### src/rtl/stopwatch_bcd_core_pkg.sv
// Shared definitions for the stopwatch BCD core: FSM state encodings, the BCD
// digit limit and the prescaler width helper.
package stopwatch_bcd_core_pkg;

  typedef enum logic [1:0] {
    ST_IDLE  = 2'd0,
    ST_RUN   = 2'd1,
    ST_PAUSE = 2'd2
  } state_e;

  localparam logic [3:0] BCD_MAX = 4'd9;

  // Bits needed to hold the values 0..v-1.
  function automatic int clog2(input int unsigned v);
    int          r;
    int unsigned x;
    r = 0;
    x = v - 32'd1;
    while (x > 32'd0) begin
      r = r + 1;
      x = x >> 1;
    end
    return r;
  endfunction

endpackage

### src/rtl/stopwatch_bcd_core_bcd_digit_cnt.sv
// One decimal digit of the stopwatch count: 0..9 with a wrap carry, chained
// LSB to MSB through inc/co.
module bcd_digit_cnt
  import stopwatch_bcd_core_pkg::*;
(
  input  logic       clk125MHz,
  input  logic       rst,
  input  logic       clr,
  input  logic       inc,
  output logic [3:0] q,
  output logic       co
);

  logic [3:0] q_q;
  logic [3:0] q_d;

  // The >= guard keeps the digit inside 0..9 even from a corrupted state.
  always_comb begin
    q_d = q_q;
    if (clr) begin
      q_d = 4'd0;
    end else if (inc) begin
      if (q_q >= BCD_MAX) begin
        q_d = 4'd0;
      end else begin
        q_d = q_q + 4'd1;
      end
    end else begin
      q_d = q_q;
    end
  end

  always_ff @(posedge clk125MHz or negedge rst) begin
    if (!rst) begin
      q_q <= 4'd0;
    end else begin
      q_q <= q_d;
    end
  end

  assign q  = q_q;
  assign co = inc & (q_q == BCD_MAX);

endmodule

### src/rtl/stopwatch_bcd_core.sv
// Stopwatch time base and 4-digit BCD counter (00.00..99.99) with start/stop and
// clear buttons. Optional lap-hold display is enabled by defining SW_LAP_EN.
module stopwatch_bcd_core
  import stopwatch_bcd_core_pkg::*;
#(
  parameter int unsigned CLK_HZ  = 32'd125_000_000,
  parameter int unsigned TICK_HZ = 32'd100
) (
  input  logic       clk125MHz,
  input  logic       rst,
  input  logic       btn_startstop,
  input  logic       btn_clear,
`ifdef SW_LAP_EN
  input  logic       btn_lap,
`endif
  output logic [3:0] d3,
  output logic [3:0] d2,
  output logic [3:0] d1,
  output logic [3:0] d0,
  output logic       running,
  output logic       ovf
);

  localparam int unsigned DIV = CLK_HZ / TICK_HZ;
  localparam int PW = clog2(DIV);
  localparam logic [PW-1:0] PRESC_LAST = PW'(DIV - 32'd1);
  localparam logic [PW-1:0] PRESC_ONE  = PW'(32'd1);

`ifdef SW_LAP_EN
  localparam int NB = 3;
  logic [NB-1:0] btn_raw_s;
  assign btn_raw_s = {btn_lap, btn_clear, btn_startstop};
`else
  localparam int NB = 2;
  logic [NB-1:0] btn_raw_s;
  assign btn_raw_s = {btn_clear, btn_startstop};
`endif

  logic [NB-1:0] sync1_q, sync1_d;
  logic [NB-1:0] sync2_q, sync2_d;
  logic [NB-1:0] prev_q, prev_d;
  logic [NB-1:0] edge_s;
  logic          ss_pulse_s, clr_pulse_s;

  state_e        state_q, state_d;
  logic [PW-1:0] presc_q, presc_d;
  logic          ovf_q, ovf_d;

  logic          tick_s, all9_s, sat_s, inc0_s;
  logic [3:0]    q0_s, q1_s, q2_s, q3_s;
  logic          co0_s, co1_s, co2_s, co3_unused;
  logic [15:0]   live_s, disp_s;

  always_comb begin
    sync1_d = btn_raw_s;
    sync2_d = sync1_q;
    prev_d  = sync2_q;
  end

  assign edge_s      = sync2_q & ~prev_q;
  assign ss_pulse_s  = edge_s[0];
  assign clr_pulse_s = edge_s[1];

  assign live_s = {q3_s, q2_s, q1_s, q0_s};
  assign all9_s = (q0_s == BCD_MAX) && (q1_s == BCD_MAX) &&
                  (q2_s == BCD_MAX) && (q3_s == BCD_MAX);
  assign tick_s = (state_q == ST_RUN) && (presc_q == PRESC_LAST);
  assign sat_s  = tick_s & all9_s;
  assign inc0_s = tick_s & ~all9_s;

  // Clear overrides everything; a saturating tick parks the FSM in PAUSE with ovf set.
  always_comb begin
    state_d = state_q;
    presc_d = presc_q;
    ovf_d   = ovf_q;
    if (clr_pulse_s) begin
      state_d = ST_IDLE;
      presc_d = {PW{1'b0}};
      ovf_d   = 1'b0;
    end else begin
      case (state_q)
        ST_IDLE: begin
          if (ss_pulse_s && !ovf_q) state_d = ST_RUN;
          else                      state_d = ST_IDLE;
        end
        ST_RUN: begin
          if (sat_s)           state_d = ST_PAUSE;
          else if (ss_pulse_s) state_d = ST_PAUSE;
          else                 state_d = ST_RUN;
        end
        ST_PAUSE: begin
          if (ss_pulse_s && !ovf_q) state_d = ST_RUN;
          else                      state_d = ST_PAUSE;
        end
        default: state_d = ST_IDLE;
      endcase
      if (tick_s)                  presc_d = {PW{1'b0}};
      else if (state_q == ST_RUN)  presc_d = presc_q + PRESC_ONE;
      else                         presc_d = presc_q;
      if (sat_s) ovf_d = 1'b1;
      else       ovf_d = ovf_q;
    end
  end

  always_ff @(posedge clk125MHz or negedge rst) begin
    if (!rst) begin
      sync1_q <= {NB{1'b0}};
      sync2_q <= {NB{1'b0}};
      prev_q  <= {NB{1'b0}};
      state_q <= ST_IDLE;
      presc_q <= {PW{1'b0}};
      ovf_q   <= 1'b0;
    end else begin
      sync1_q <= sync1_d;
      sync2_q <= sync2_d;
      prev_q  <= prev_d;
      state_q <= state_d;
      presc_q <= presc_d;
      ovf_q   <= ovf_d;
    end
  end

  bcd_digit_cnt u_d0 (.clk125MHz(clk125MHz), .rst(rst), .clr(clr_pulse_s), .inc(inc0_s), .q(q0_s), .co(co0_s));
  bcd_digit_cnt u_d1 (.clk125MHz(clk125MHz), .rst(rst), .clr(clr_pulse_s), .inc(co0_s),  .q(q1_s), .co(co1_s));
  bcd_digit_cnt u_d2 (.clk125MHz(clk125MHz), .rst(rst), .clr(clr_pulse_s), .inc(co1_s),  .q(q2_s), .co(co2_s));
  bcd_digit_cnt u_d3 (.clk125MHz(clk125MHz), .rst(rst), .clr(clr_pulse_s), .inc(co2_s),  .q(q3_s), .co(co3_unused));

`ifdef SW_LAP_EN
  logic        lap_pulse_s;
  logic        lap_hold_q, lap_hold_d;
  logic [15:0] lap_q, lap_d;

  assign lap_pulse_s = edge_s[2];

  // Lap edges toggle the hold; capture only happens when starting a hold in RUN.
  always_comb begin
    lap_hold_d = lap_hold_q;
    lap_d      = lap_q;
    if (clr_pulse_s) begin
      lap_hold_d = 1'b0;
    end else if (lap_pulse_s) begin
      if (lap_hold_q) begin
        lap_hold_d = 1'b0;
      end else if (state_q == ST_RUN) begin
        lap_hold_d = 1'b1;
        lap_d      = live_s;
      end else begin
        lap_hold_d = 1'b0;
      end
    end else begin
      lap_hold_d = lap_hold_q;
    end
  end

  always_ff @(posedge clk125MHz or negedge rst) begin
    if (!rst) begin
      lap_hold_q <= 1'b0;
      lap_q      <= 16'h0000;
    end else begin
      lap_hold_q <= lap_hold_d;
      lap_q      <= lap_d;
    end
  end

  assign disp_s = lap_hold_q ? lap_q : live_s;
`else
  assign disp_s = live_s;
`endif

  assign {d3, d2, d1, d0} = disp_s;
  assign running          = (state_q == ST_RUN);
  assign ovf              = ovf_q;

endmodule
### config.mk
export PLATFORM = asap7
export DESIGN_NAME = stopwatch_bcd_core
export DESIGN_NICKNAME = d
export VERILOG_FILES = /design/src/rtl/stopwatch_bcd_core_pkg.sv /design/src/rtl/stopwatch_bcd_core_bcd_digit_cnt.sv /design/src/rtl/stopwatch_bcd_core.sv
export SDC_FILE = /design/constraint.sdc
export NUM_CORES = 1
export LEC_CHECK = 0
export ABC_CLOCK_PERIOD_IN_PS = 275
export BUFFER_PORTS_ARGS = -buffer_cell BUFx2_ASAP7_75t_R
export CAP_MARGIN = 25
export CORE_UTILIZATION = 35
export CORNER = BC
export DETAILED_ROUTE_END_ITERATION = 10
export PLACE_DENSITY = 0.57
export SYNTH_ARGS = -nofsm -noshare
export SYNTH_HDL_FRONTEND = slang
export SYNTH_SLANG_ARGS = --single-unit
### constraint.sdc
# times in ps, capacitances in fF
create_clock -name clk125MHz -period 275 [get_ports clk125MHz]
set_input_delay 27.5 -clock clk125MHz [delete_from_list [all_inputs] [get_ports clk125MHz]]
set_output_delay 27.5 -clock clk125MHz [all_outputs]
set_load 2 [all_outputs]
==> impl_metrics.ini, run 1 <==
[status]
outcome = finished clean

[timing]
period_minus_slack_ps = 246.1
maxSlewHeadroom_pct = 50.72
final-setup-viol-count = 0
slew_violations = 0
worst_pin_slew_ps = 157.7
fin_tns_setup_ps = 0
hold_viol = 0
rsz0062_at_grt = no
clock.fmax_mhz = 4064
finalCritPeriodShare_pct = 89.48
finalClockSkew_ps = 3.849

[drt]
avgViaCountPerCell = 6.836
m2_length_um = 338
wl_m4_um = 57
ant_nets = 0
routed_wl_um = 809
first_pass_iters = 2
wl_m3_um = 394
wire_per_inst_um = 1.864
drc = 0
drt_iter0_markers = 69
num_vias = 2967

[setup_path]
endpoint_kind = flip-flop
crit_arrival_ps = 276
worstSetupStartpointType = flip-flop
path_class = reg2reg
rr_worst_depth = 6
crit_required_ps = 305
critPathMaxFanout = 10

[cells_and_area]
drive_gt1_share_pct = 29.78
n_antenna_cell = 0
fin_area_um2 = 47.24
stdcell_count = 434
layout.nets = 359
area_growth_pct = 15.22

[clock_network]
cts_buffers = 5
clockBufferDepth = 2
cts.sinks = 46
h-tree-depth = 2
cts_setup_buffers = 0
clkTransAtPathRegs_ps = 22
clock_latency_ps = 44
cts_tree = built
root_buffer = BUFx4

[power_and_ir_drop]
ir_drop_uv = 3122
intPower_mw = 0.2486
netSwitchingFraction_pct = 34.32
leakagePower_nw = 23.07
power.density_nw_per_um2 = 8013
combPwrFrac_pct = 13.4
p_sw_mw = 0.1299
p_clk_share_pct = 42.8
p_seq_share_pct = 43.8

[die]
num_rows = 39
die_x_um = 12.82
start_util_pct = 36.23
die_area_um2 = 164.4
fp.coreArea_um2 = 113.2
die_y_um = 12.82
io-pin-count = 22

[logic_synthesis]
seq_area_frac_synth_pct = 42.53
synth_area_um2 = 41.00
synth_top_area_share_pct = 42.53
synth-seq-cells = 46
yosysWarningCount = 1
synth_cells = 286
yosysUniqueCellTypes = 34
avgSynthCellArea_um2 = 0.1434
yosys-top-cells-area = DFFASRHQNx1 (43%), OR4x1 (4.5%), AND2x2 (4.3%)
yosys.area.top_type = DFFASRHQNx1

[placement]
placedCellCount = 422
dp.final_hpwl_um = 574.4
post_dp_cell_area_um2 = 46.03
portBuffers = 21
gp_congestion = 0.5414

[hold_path]
holdCritPathClass = in2reg
hold_depth = 3

[grt]
grt_max_degree = 47
grt.busiest_layer = M2
use_m2_pct = 14.93
use_m4_pct = 1.603
grt_pass1_vias = 2692
grt_pass1_wl_um = 1314
grt-ovfl-total = 0
grtUsageTotal_pct = 6.131
use_m3_pct = 11.88

[job]
maxCapViolations = 0
[kinds of logic (layout without fill, tap and decap cells)]
group	count (synthesis)	in the layout	share of synthesized area, %
other	1	46	0.1067
xor gates and xnor gates	11	11	4.303
buffers and inverters	46	71	6.508
AOI/OAI and AO/OA	62	62	18.42
DFF	46	46	42.53
and+or+nand+nor	120	120	28.13
[area by class of cell]
cell class	count	area, um^2
flip-flops and latches	46	17.44
multi-input cells	193	20.85
tie cells	46	2.012
inverters	32	1.400
clock inverters	2	0.1750
repair buffers	31	2.347
clock buffers	6	0.7436
fillers	590	65.92
well taps	78	2.274
[power by group through the flow]
stage | combinational, mW | sequential (mW) | clock, mW
2_1_floorplan | 0.0395 | 0.169 | 0
3_3_place_gp | 0.0492 | 0.171 | 0
3_5_place_dp | 0.0492 | 0.171 | 0
4_1_cts | 0.0507 | 0.166 | 0.166
5_1_grt | 0.0536 | 0.167 | 0.173
6_report | 0.0507 | 0.166 | 0.162
[metal layers]
metal	part of all wire, %	up-vias
M1	-	1120
M2	42	1665
M3	49	162
M4	7.0	20
M5	2.3	0
M6	0	0
M7	0	-
[Yosys cell counts]
library cell / count
OR5x1: 3
OR3x1: 16
DFFASRHQNx1: 46
AO21x1: 16
OA211x2: 7
AND2x2: 20
BUFx4f: 1
BUFx3: 4
OAI21x1: 9
AND4x1: 12
AOI22x1: 1
AO21x2: 1
INVx1: 32
OR4x1: 18
AO32x1: 3
OAI22x1: 5
AO211x2: 1
NAND2x1: 9
TIEHIx1: 1
NOR3x1: 2
BUFx6f: 2
BUFx2: 7
AOI21x1: 1
XOR2x2: 8
AND3x1: 12
NAND3x1: 1
AOI211x1: 1
AND5x1: 9
OA21x2: 11
XNOR2x2: 3
OA31x2: 6
OR3x2: 2
OR2x2: 8
NOR2x1: 8
[through the flow]
stage          hold WS (ps)  power, mW  util, %  setup WS (ps)
2_1_floorplan         10.60     0.2085        -          51.68
3_3_place_gp          28.60     0.2198    40.68          36.94
3_5_place_dp          28.66     0.2202    40.68          34.73
4_1_cts               2.761     0.3830    41.75          30.62
5_1_grt               1.343     0.3932    41.75          22.28
6_report              3.425     0.3785    41.75          28.93
[sequential cells by signal (all words and copies together) (netlist names)]
name	flops
sync1_q	2
ovf	1
state_q	2
presc_q	21
u_d1.q	4
u_d2.q	4
u_d0.q	4
prev_q	2
u_d3.q	4
prev_d	2
[layout by cell type (no fill, tap or decap), types with 2 or more instances in the layout]
master | netlist | routed
DFFASRHQNx1 | 46 | 46
TIEHIx1 | 1 | 46
INVx1 | 32 | 32
BUFx2 | 7 | 25
AND2x2 | 20 | 20
OR4x1 | 18 | 18
AO21x1 | 16 | 16
OR3x1 | 16 | 16
AND3x1 | 12 | 12
AND4x1 | 12 | 12
OA21x2 | 11 | 11
NAND2x1 | 9 | 9
AND5x1 | 9 | 9
OAI21x1 | 9 | 9
OR2x2 | 8 | 8
NOR2x1 | 8 | 8
XOR2x2 | 8 | 8
OA211x2 | 7 | 7
OA31x2 | 6 | 6
BUFx3 | 4 | 6
OAI22x1 | 5 | 5
BUFx4 | 0 | 5
OR5x1 | 3 | 3
XNOR2x2 | 3 | 3
AO32x1 | 3 | 3
NOR3x1 | 2 | 2
OR3x2 | 2 | 2
[worst max-delay path, stage by stage, from the launching register on]
cell,delay [ps]
DFFASRHQNx1,54
OR4x1,47
OR3x1,25
OR5x1,37
BUFx3,24
OA21x2,26
OAI22x1,13
[final timing paths]
check                                  startpoint               endpoint  slack, ps
min in group asynchronous                     rst   sync1_q[0]$_DFF_PN0_         10
hold / removal                      btn_startstop   sync1_q[0]$_DFF_PN0_          3
hold reg to reg              sync1_q[1]$_DFF_PN0_    prev_d[1]$_DFF_PN0_         31
setup / recovery           presc_q[1]$_DFFE_PN0P_  u_d0.q[1]$_DFFE_PN0P_         29
max in group asynchronous                     rst  u_d3.q[2]$_DFFE_PN0P_        231
setup reg to reg           presc_q[1]$_DFFE_PN0P_  u_d0.q[1]$_DFFE_PN0P_         29
[repair_timing]
action                    4_1_cts  5_1_grt
gates resized for setup         0        0
hold buffers                    4        0
hold endpoints to repair        2        0
(Power assumes the default switching activity.)
==> inputs of run 2 (changes only) <==
--- a/config.mk
+++ b/config.mk
@@ -5,13 +5,13 @@
 export SDC_FILE = /design/constraint.sdc
 export NUM_CORES = 1
 export LEC_CHECK = 0
-export ABC_CLOCK_PERIOD_IN_PS = 275
+export ABC_CLOCK_PERIOD_IN_PS = 201
 export BUFFER_PORTS_ARGS = -buffer_cell BUFx2_ASAP7_75t_R
 export CAP_MARGIN = 25
 export CORE_UTILIZATION = 35
 export CORNER = BC
 export DETAILED_ROUTE_END_ITERATION = 10
-export PLACE_DENSITY = 0.57
+export PLACE_DENSITY = 0.59
 export SYNTH_ARGS = -nofsm -noshare
 export SYNTH_HDL_FRONTEND = slang
 export SYNTH_SLANG_ARGS = --single-unit
==> constraint.sdc (replaced) <==
# times in ps, capacitances in fF
create_clock -name clk125MHz -period 201 [get_ports clk125MHz]
set_input_delay 20.1 -clock clk125MHz [delete_from_list [all_inputs] [get_ports clk125MHz]]
set_output_delay 20.1 -clock clk125MHz [all_outputs]
set_load 2 [all_outputs]
==> impl_metrics.ini, run 2 (synthesized netlist as in run 1, its figures left out) <==
[placement]
portBuffers = 21
gp_congestion = 0.5354
dp.final_hpwl_um = 636.1

[clock_network]
clockBufferDepth = 2
root_buffer = BUFx4
clock_latency_ps = 44
cts_tree = built
h-tree-depth = 2
cts_buffers = 5
cts.sinks = 46
clkTransAtPathRegs_ps = 22

[cells_and_area]
final_cell_mix = BUFx3 (59), DFFASRHQNx1 (46), TIEHIx1 (46)
final_common_cell = BUFx3
largest_reg_flops = 21
drive_gt1_share_pct = 43.63
layout.nets = 427
largest_register = presc_q
fill_cells = 547
n_antenna_cell = 0
area_growth_pct = 33.71

[timing]
final-setup-viol-count = 27
worst_slack_ps = -14.19
period_minus_slack_ps = 215.2
finalCritPeriodShare_pct = 107.1
hold_viol = 0
worst_pin_slew_ps = 63.20
holdWs_ps = 4.908
slew_violations = 0
clock.fmax_mhz = 4647
rsz0062_at_grt = yes
maxSlewHeadroom_pct = 80.25
fin_tns_setup_ps = -191.3
finalClockSkew_ps = 3.369

[drt]
top_layer = M5
routed_wl_um = 862
avgViaCountPerCell = 6.297
wl_m4_um = 53
wire_per_inst_um = 1.717
drc = 0
ant_nets = 0
num_vias = 3161
m2_length_um = 353
drt_iter0_markers = 59
wl_m3_um = 446
first_pass_iters = 3

[setup_path]
worstSetupStartpointType = flip-flop
crit_arrival_ps = 246
crit_required_ps = 232
r2r_slack_ps = -14
rr_startpoint = presc_q[3]$_DFFE_PN0P_
path_class = reg2reg
endpoint_kind = flip-flop
critPathMaxFanout = 10
rr_endpoint = u_d0.q[3]$_DFFE_PN0P_
rr_worst_depth = 6

[die]
io-pin-count = 22
die_area_um2 = 164.4
start_util_pct = 36.23
die_x_um = 12.82
fp.coreArea_um2 = 113.2
num_rows = 39
die_y_um = 12.82

[status]
violations = negative setup slack
outcome = finished with violations

[hold_path]
holdCritPathClass = in2async

[grt]
grt_pass1_vias = 3011
grt-ovfl-total = 0
grtUsageTotal_pct = 6.514
grt_max_degree = 26
grt_pass1_wl_um = 1417

[power_and_ir_drop]
leakagePower_nw = 33.00
power.density_nw_per_um2 = 9464
ir_drop_uv = 4772

[job]
maxCapViolations = 0
==> run 2: cell count changes in the layout (fill, tap and decap cells not counted), sizes merged <==
cell	change
BUF	+67
INV	+1
==> run 2: metal layers <==
metal,vias up,global-route usage [%]
M1,1256,-
M2,1770,15.74
M3,119,13.44
M4,16,1.287
M5,0,1.129
M6,0,0
M7,-,0
==> run 2: worst max path at each step <==
stage,start,slack [ps],end
3_3_place_gp,presc_q[5]$_DFFE_PN0P_,-10,u_d2.q[1]$_DFFE_PN0P_
5_1_grt,presc_q[3]$_DFFE_PN0P_,-18,u_d0.q[3]$_DFFE_PN0P_
3_5_place_dp,presc_q[0]$_DFFE_PN0P_,-12,presc_q[14]$_DFFE_PN0P_
2_1_floorplan,presc_q[1]$_DFFE_PN0P_,-17,presc_q[19]$_DFFE_PN0P_
6_report,presc_q[3]$_DFFE_PN0P_,-14,u_d0.q[3]$_DFFE_PN0P_
4_1_cts,presc_q[3]$_DFFE_PN0P_,-13,u_d0.q[3]$_DFFE_PN0P_
==> run 2: metrics by stage <==
stage / cells / worst slack, ps / area (um^2) / total power, mW / util (%)
2_1_floorplan: 331 / -17.03 / 43.16 / 0.2853 / -
3_3_place_gp: 472 / -10.45 / 50.81 / 0.3211 / 44.90
3_5_place_dp: 472 / -11.81 / 50.81 / 0.3216 / 44.90
4_1_cts: 497 / -12.90 / 54.12 / 0.5173 / 47.83
5_1_grt: 502 / -17.51 / 54.82 / 0.5397 / 48.45
6_report: 502 / -14.19 / 54.82 / 0.5188 / 48.45
==> run 2: where the power goes <==
group	switching (mW)	leakage [nW]	internal, mW
registers	0.00597	4.72	0.215
clock network	0.124	0.560	0.0692
logic	0.0570	27.7	0.0473
total	0.187	33.0	0.331
==> run 2: critical path, cell delays in order (launching register included) <==
cell         delay [ps]
DFFASRHQNx1          45
OR4x1                36
OR3x1                23
OR5x1                39
BUFx6f               21
OA21x2               24
OAI22x1              12
==> run 2: what timing repair did <==
| action | 4_1_cts | 5_1_grt |
|---|---|---|
| setup buffers | 6 | 5 |
| hold buffers | 10 | 0 |
| pin swaps | 25 | 14 |
| setup endpoints to repair | 25 | 28 |
| endpoints found under the hold margin | 23 | 0 |
| resized for setup | 16 | 3 |
| cloned | 1 | 0 |
==> run 2: area by class of cell <==
type	count	area [um^2]	share of cell area, %
inverter	32	1.400	2.553
timing repair buffer	99	8.704	15.88
tap	78	2.274	4.149
clock buffer	5	0.5103	0.9309
clock inverter	3	0.2479	0.4521
tie	46	2.012	3.670
sequential	46	17.44	31.81
multi-input combinational	193	22.23	40.56
==> inputs of run 3 (changes only) <==
--- a/config.mk
+++ b/config.mk
@@ -5,6 +5,7 @@
 export SDC_FILE = /design/constraint.sdc
 export NUM_CORES = 1
 export LEC_CHECK = 0
+export ABC_AREA = 1
 export ABC_CLOCK_PERIOD_IN_PS = 201
 export BUFFER_PORTS_ARGS = -buffer_cell BUFx2_ASAP7_75t_R
 export CAP_MARGIN = 25
==> impl_metrics.ini, run 3 <==
[setup_path]
crit_required_ps = 232
crit_path_start = presc_q[10]$_DFFE_PN0P_
critPathMaxFanout = 4
path_class = reg2reg
endpoint_kind = flip-flop
worstSetupStartpointType = flip-flop
rr_startpoint = presc_q[10]$_DFFE_PN0P_
crit_arrival_ps = 227

[grt]
grtUsageTotal_pct = 6.410
grt_pass1_vias = 3127
grt_max_degree = 23
use_m3_pct = 13.55
grt-ovfl-total = 0
grt_pass1_wl_um = 1460
use_m4_pct = 2.305
use_m2_pct = 13.93
grt.busiest_layer = M2

[logic_synthesis]
synth_cells = 342
synth.most_common_cell = NOR2x1
yosysUniqueCellTypes = 31
synth_area_um2 = 44.64
ys.flop_type = DFFASRHQNx1
synth_top_area_share_pct = 39.06
synth-seq-cells = 46
yosys.area.top_type = DFFASRHQNx1
yosys-top-cells-area = DFFASRHQNx1 (39%), NOR2x1 (10%), NAND2x1 (8.2%)
synth_common_cells = NOR2x1 (52), INVx1 (51), DFFASRHQNx1 (46)
seq_area_frac_synth_pct = 39.06
avgSynthCellArea_um2 = 0.1305
yosysWarningCount = 1
synthArstFlopShare_pct = 100.0

[drt]
num_vias = 3254
drt_iter0_markers = 58
avgViaCountPerCell = 5.800
wire_per_inst_um = 1.569
first_pass_iters = 4
routed_wl_um = 880
drc = 0
ant_nets = 0

[clock_network]
cts_buffers = 5
cts_tree = built
h-tree-depth = 2
clockBufferDepth = 2
cts.sinks = 46
clock_latency_ps = 45
clkTransAtPathRegs_ps = 21
root_buffer = BUFx4

[timing]
fin_tns_setup_ps = 0
period_minus_slack_ps = 195.8
rsz0062_at_grt = yes
maxSlewHeadroom_pct = 81.52
finalCritPeriodShare_pct = 97.44
slew_violations = 0
final-setup-viol-count = 0
finalClockSkew_ps = 3.098
clock.fmax_mhz = 5106
hold_viol = 0
worst_pin_slew_ps = 59.12

[die]
io-pin-count = 22
fp.coreArea_um2 = 124.3
num_rows = 41
die_x_um = 13.29
start_util_pct = 35.91
die_area_um2 = 176.7
die_y_um = 13.29

[cells_and_area]
final_cell_mix = BUFx3 (52), NOR2x1 (51), INVx1 (47)
n_antenna_cell = 0
final_util_pct = 46.36
area_growth_pct = 29.13
largest_register = presc_q
largest_reg_flops = 21
fill_cells = 675
final_common_cell = BUFx3
layout.nets = 482
drive_gt1_share_pct = 33.82

[power_and_ir_drop]
ir_drop_uv = 8044
leakagePower_nw = 32.64
power.density_nw_per_um2 = 16960
power_mw = 0.9779

[placement]
gp_congestion = 0.5826
dp.final_hpwl_um = 696.2
portBuffers = 21

[hold_path]
min_from = btn_clear
holdCritPathClass = in2reg

[status]
outcome = finished clean

[job]
maxCapViolations = 0
run 3: final cells by class:
cell class	instances	area, um^2	share of cell area [%]
Clock buffer	6	0.7436	1.290
Multi-Input combinational cell	235	24.55	42.59
Tap cell	82	2.391	4.148
Tie cell	46	2.012	3.490
Clock inverter	2	0.1895	0.3288
Timing Repair Buffer	90	7.829	13.58
Sequential cell	46	17.44	30.25
Inverter	54	2.493	4.325
run 3: cell families (layout without fill, tap and decap cells):
group | after synthesis | count (layout) | synth area share [%]
XOR/XNOR | 10 | 10 | 3.592
other | 1 | 46 | 0.09798
AND/OR/NAND/NOR | 167 | 167 | 36.15
flip-flops | 46 | 46 | 39.06
buffers and inverters | 60 | 152 | 6.630
AO/OA/AOI/OAI | 58 | 58 | 14.47
run 3: what timing repair did:
item,4_1_cts,5_1_grt
endpoints found under the setup margin,0,20
setup buffers,0,8
resized for setup,0,10
hold buffers,10,0
endpoints found under the hold margin,26,0
run 3: through the flow:
stage / cell area (um^2) / hold WS (ps) / worst slack, ps / instances
6_report: 57.65 / 7.884 / 5.152 / 561
5_1_grt: 57.65 / 5.226 / -1.784 / 561
4_1_cts: 56.57 / 6.221 / 2.496 / 553
3_5_place_dp: 54.91 / 21.50 / 5.512 / 535
3_3_place_gp: 54.91 / 21.35 / 7.431 / 535
2_1_floorplan: 46.77 / 3.197 / -2.340 / 387
run 3: metal layers:
| layer | vias to the layer above | routed length (um) | share of wire (%) |
|---|---|---|---|
| M7 | - | 0 | 0 |
| M6 | 0 | 0 | 0 |
| M5 | 0 | 15 | 1.7 |
| M4 | 17 | 61 | 6.9 |
| M3 | 133 | 460 | 52 |
| M2 | 1801 | 343 | 39 |
| M1 | 1303 | - | - |
run 3: worst paths after layout:
check,end,slack (ps),cells after the start
worst max-delay path,presc_q[20]$_DFFE_PN0P_,5,8
worst min-delay path,sync1_q[1]$_DFF_PN0_,8,4
worst max register to register,presc_q[20]$_DFFE_PN0P_,5,8
worst min register to register,prev_d[0]$_DFF_PN0_,31,1
max in group asynchronous,presc_q[8]$_DFFE_PN0P_,141,5
min in group asynchronous,presc_q[9]$_DFFE_PN0P_,11,4
run 3: worst max-delay path, cell delays in order (launching register included):
cell,delay [ps]
DFFASRHQNx1,50
BUFx3,20
NOR2x1,15
AND3x1,24
AND3x1,21
AND2x2,18
NAND2x1,9
AND2x2,17
NOR2x1,8
run 3: where the power goes:
group | switching (mW) | total (mW) | internal, mW
sequential | 0.0296 | 0.322 | 0.292
combinational | 0.221 | 0.430 | 0.209
clock | 0.126 | 0.226 | 0.101
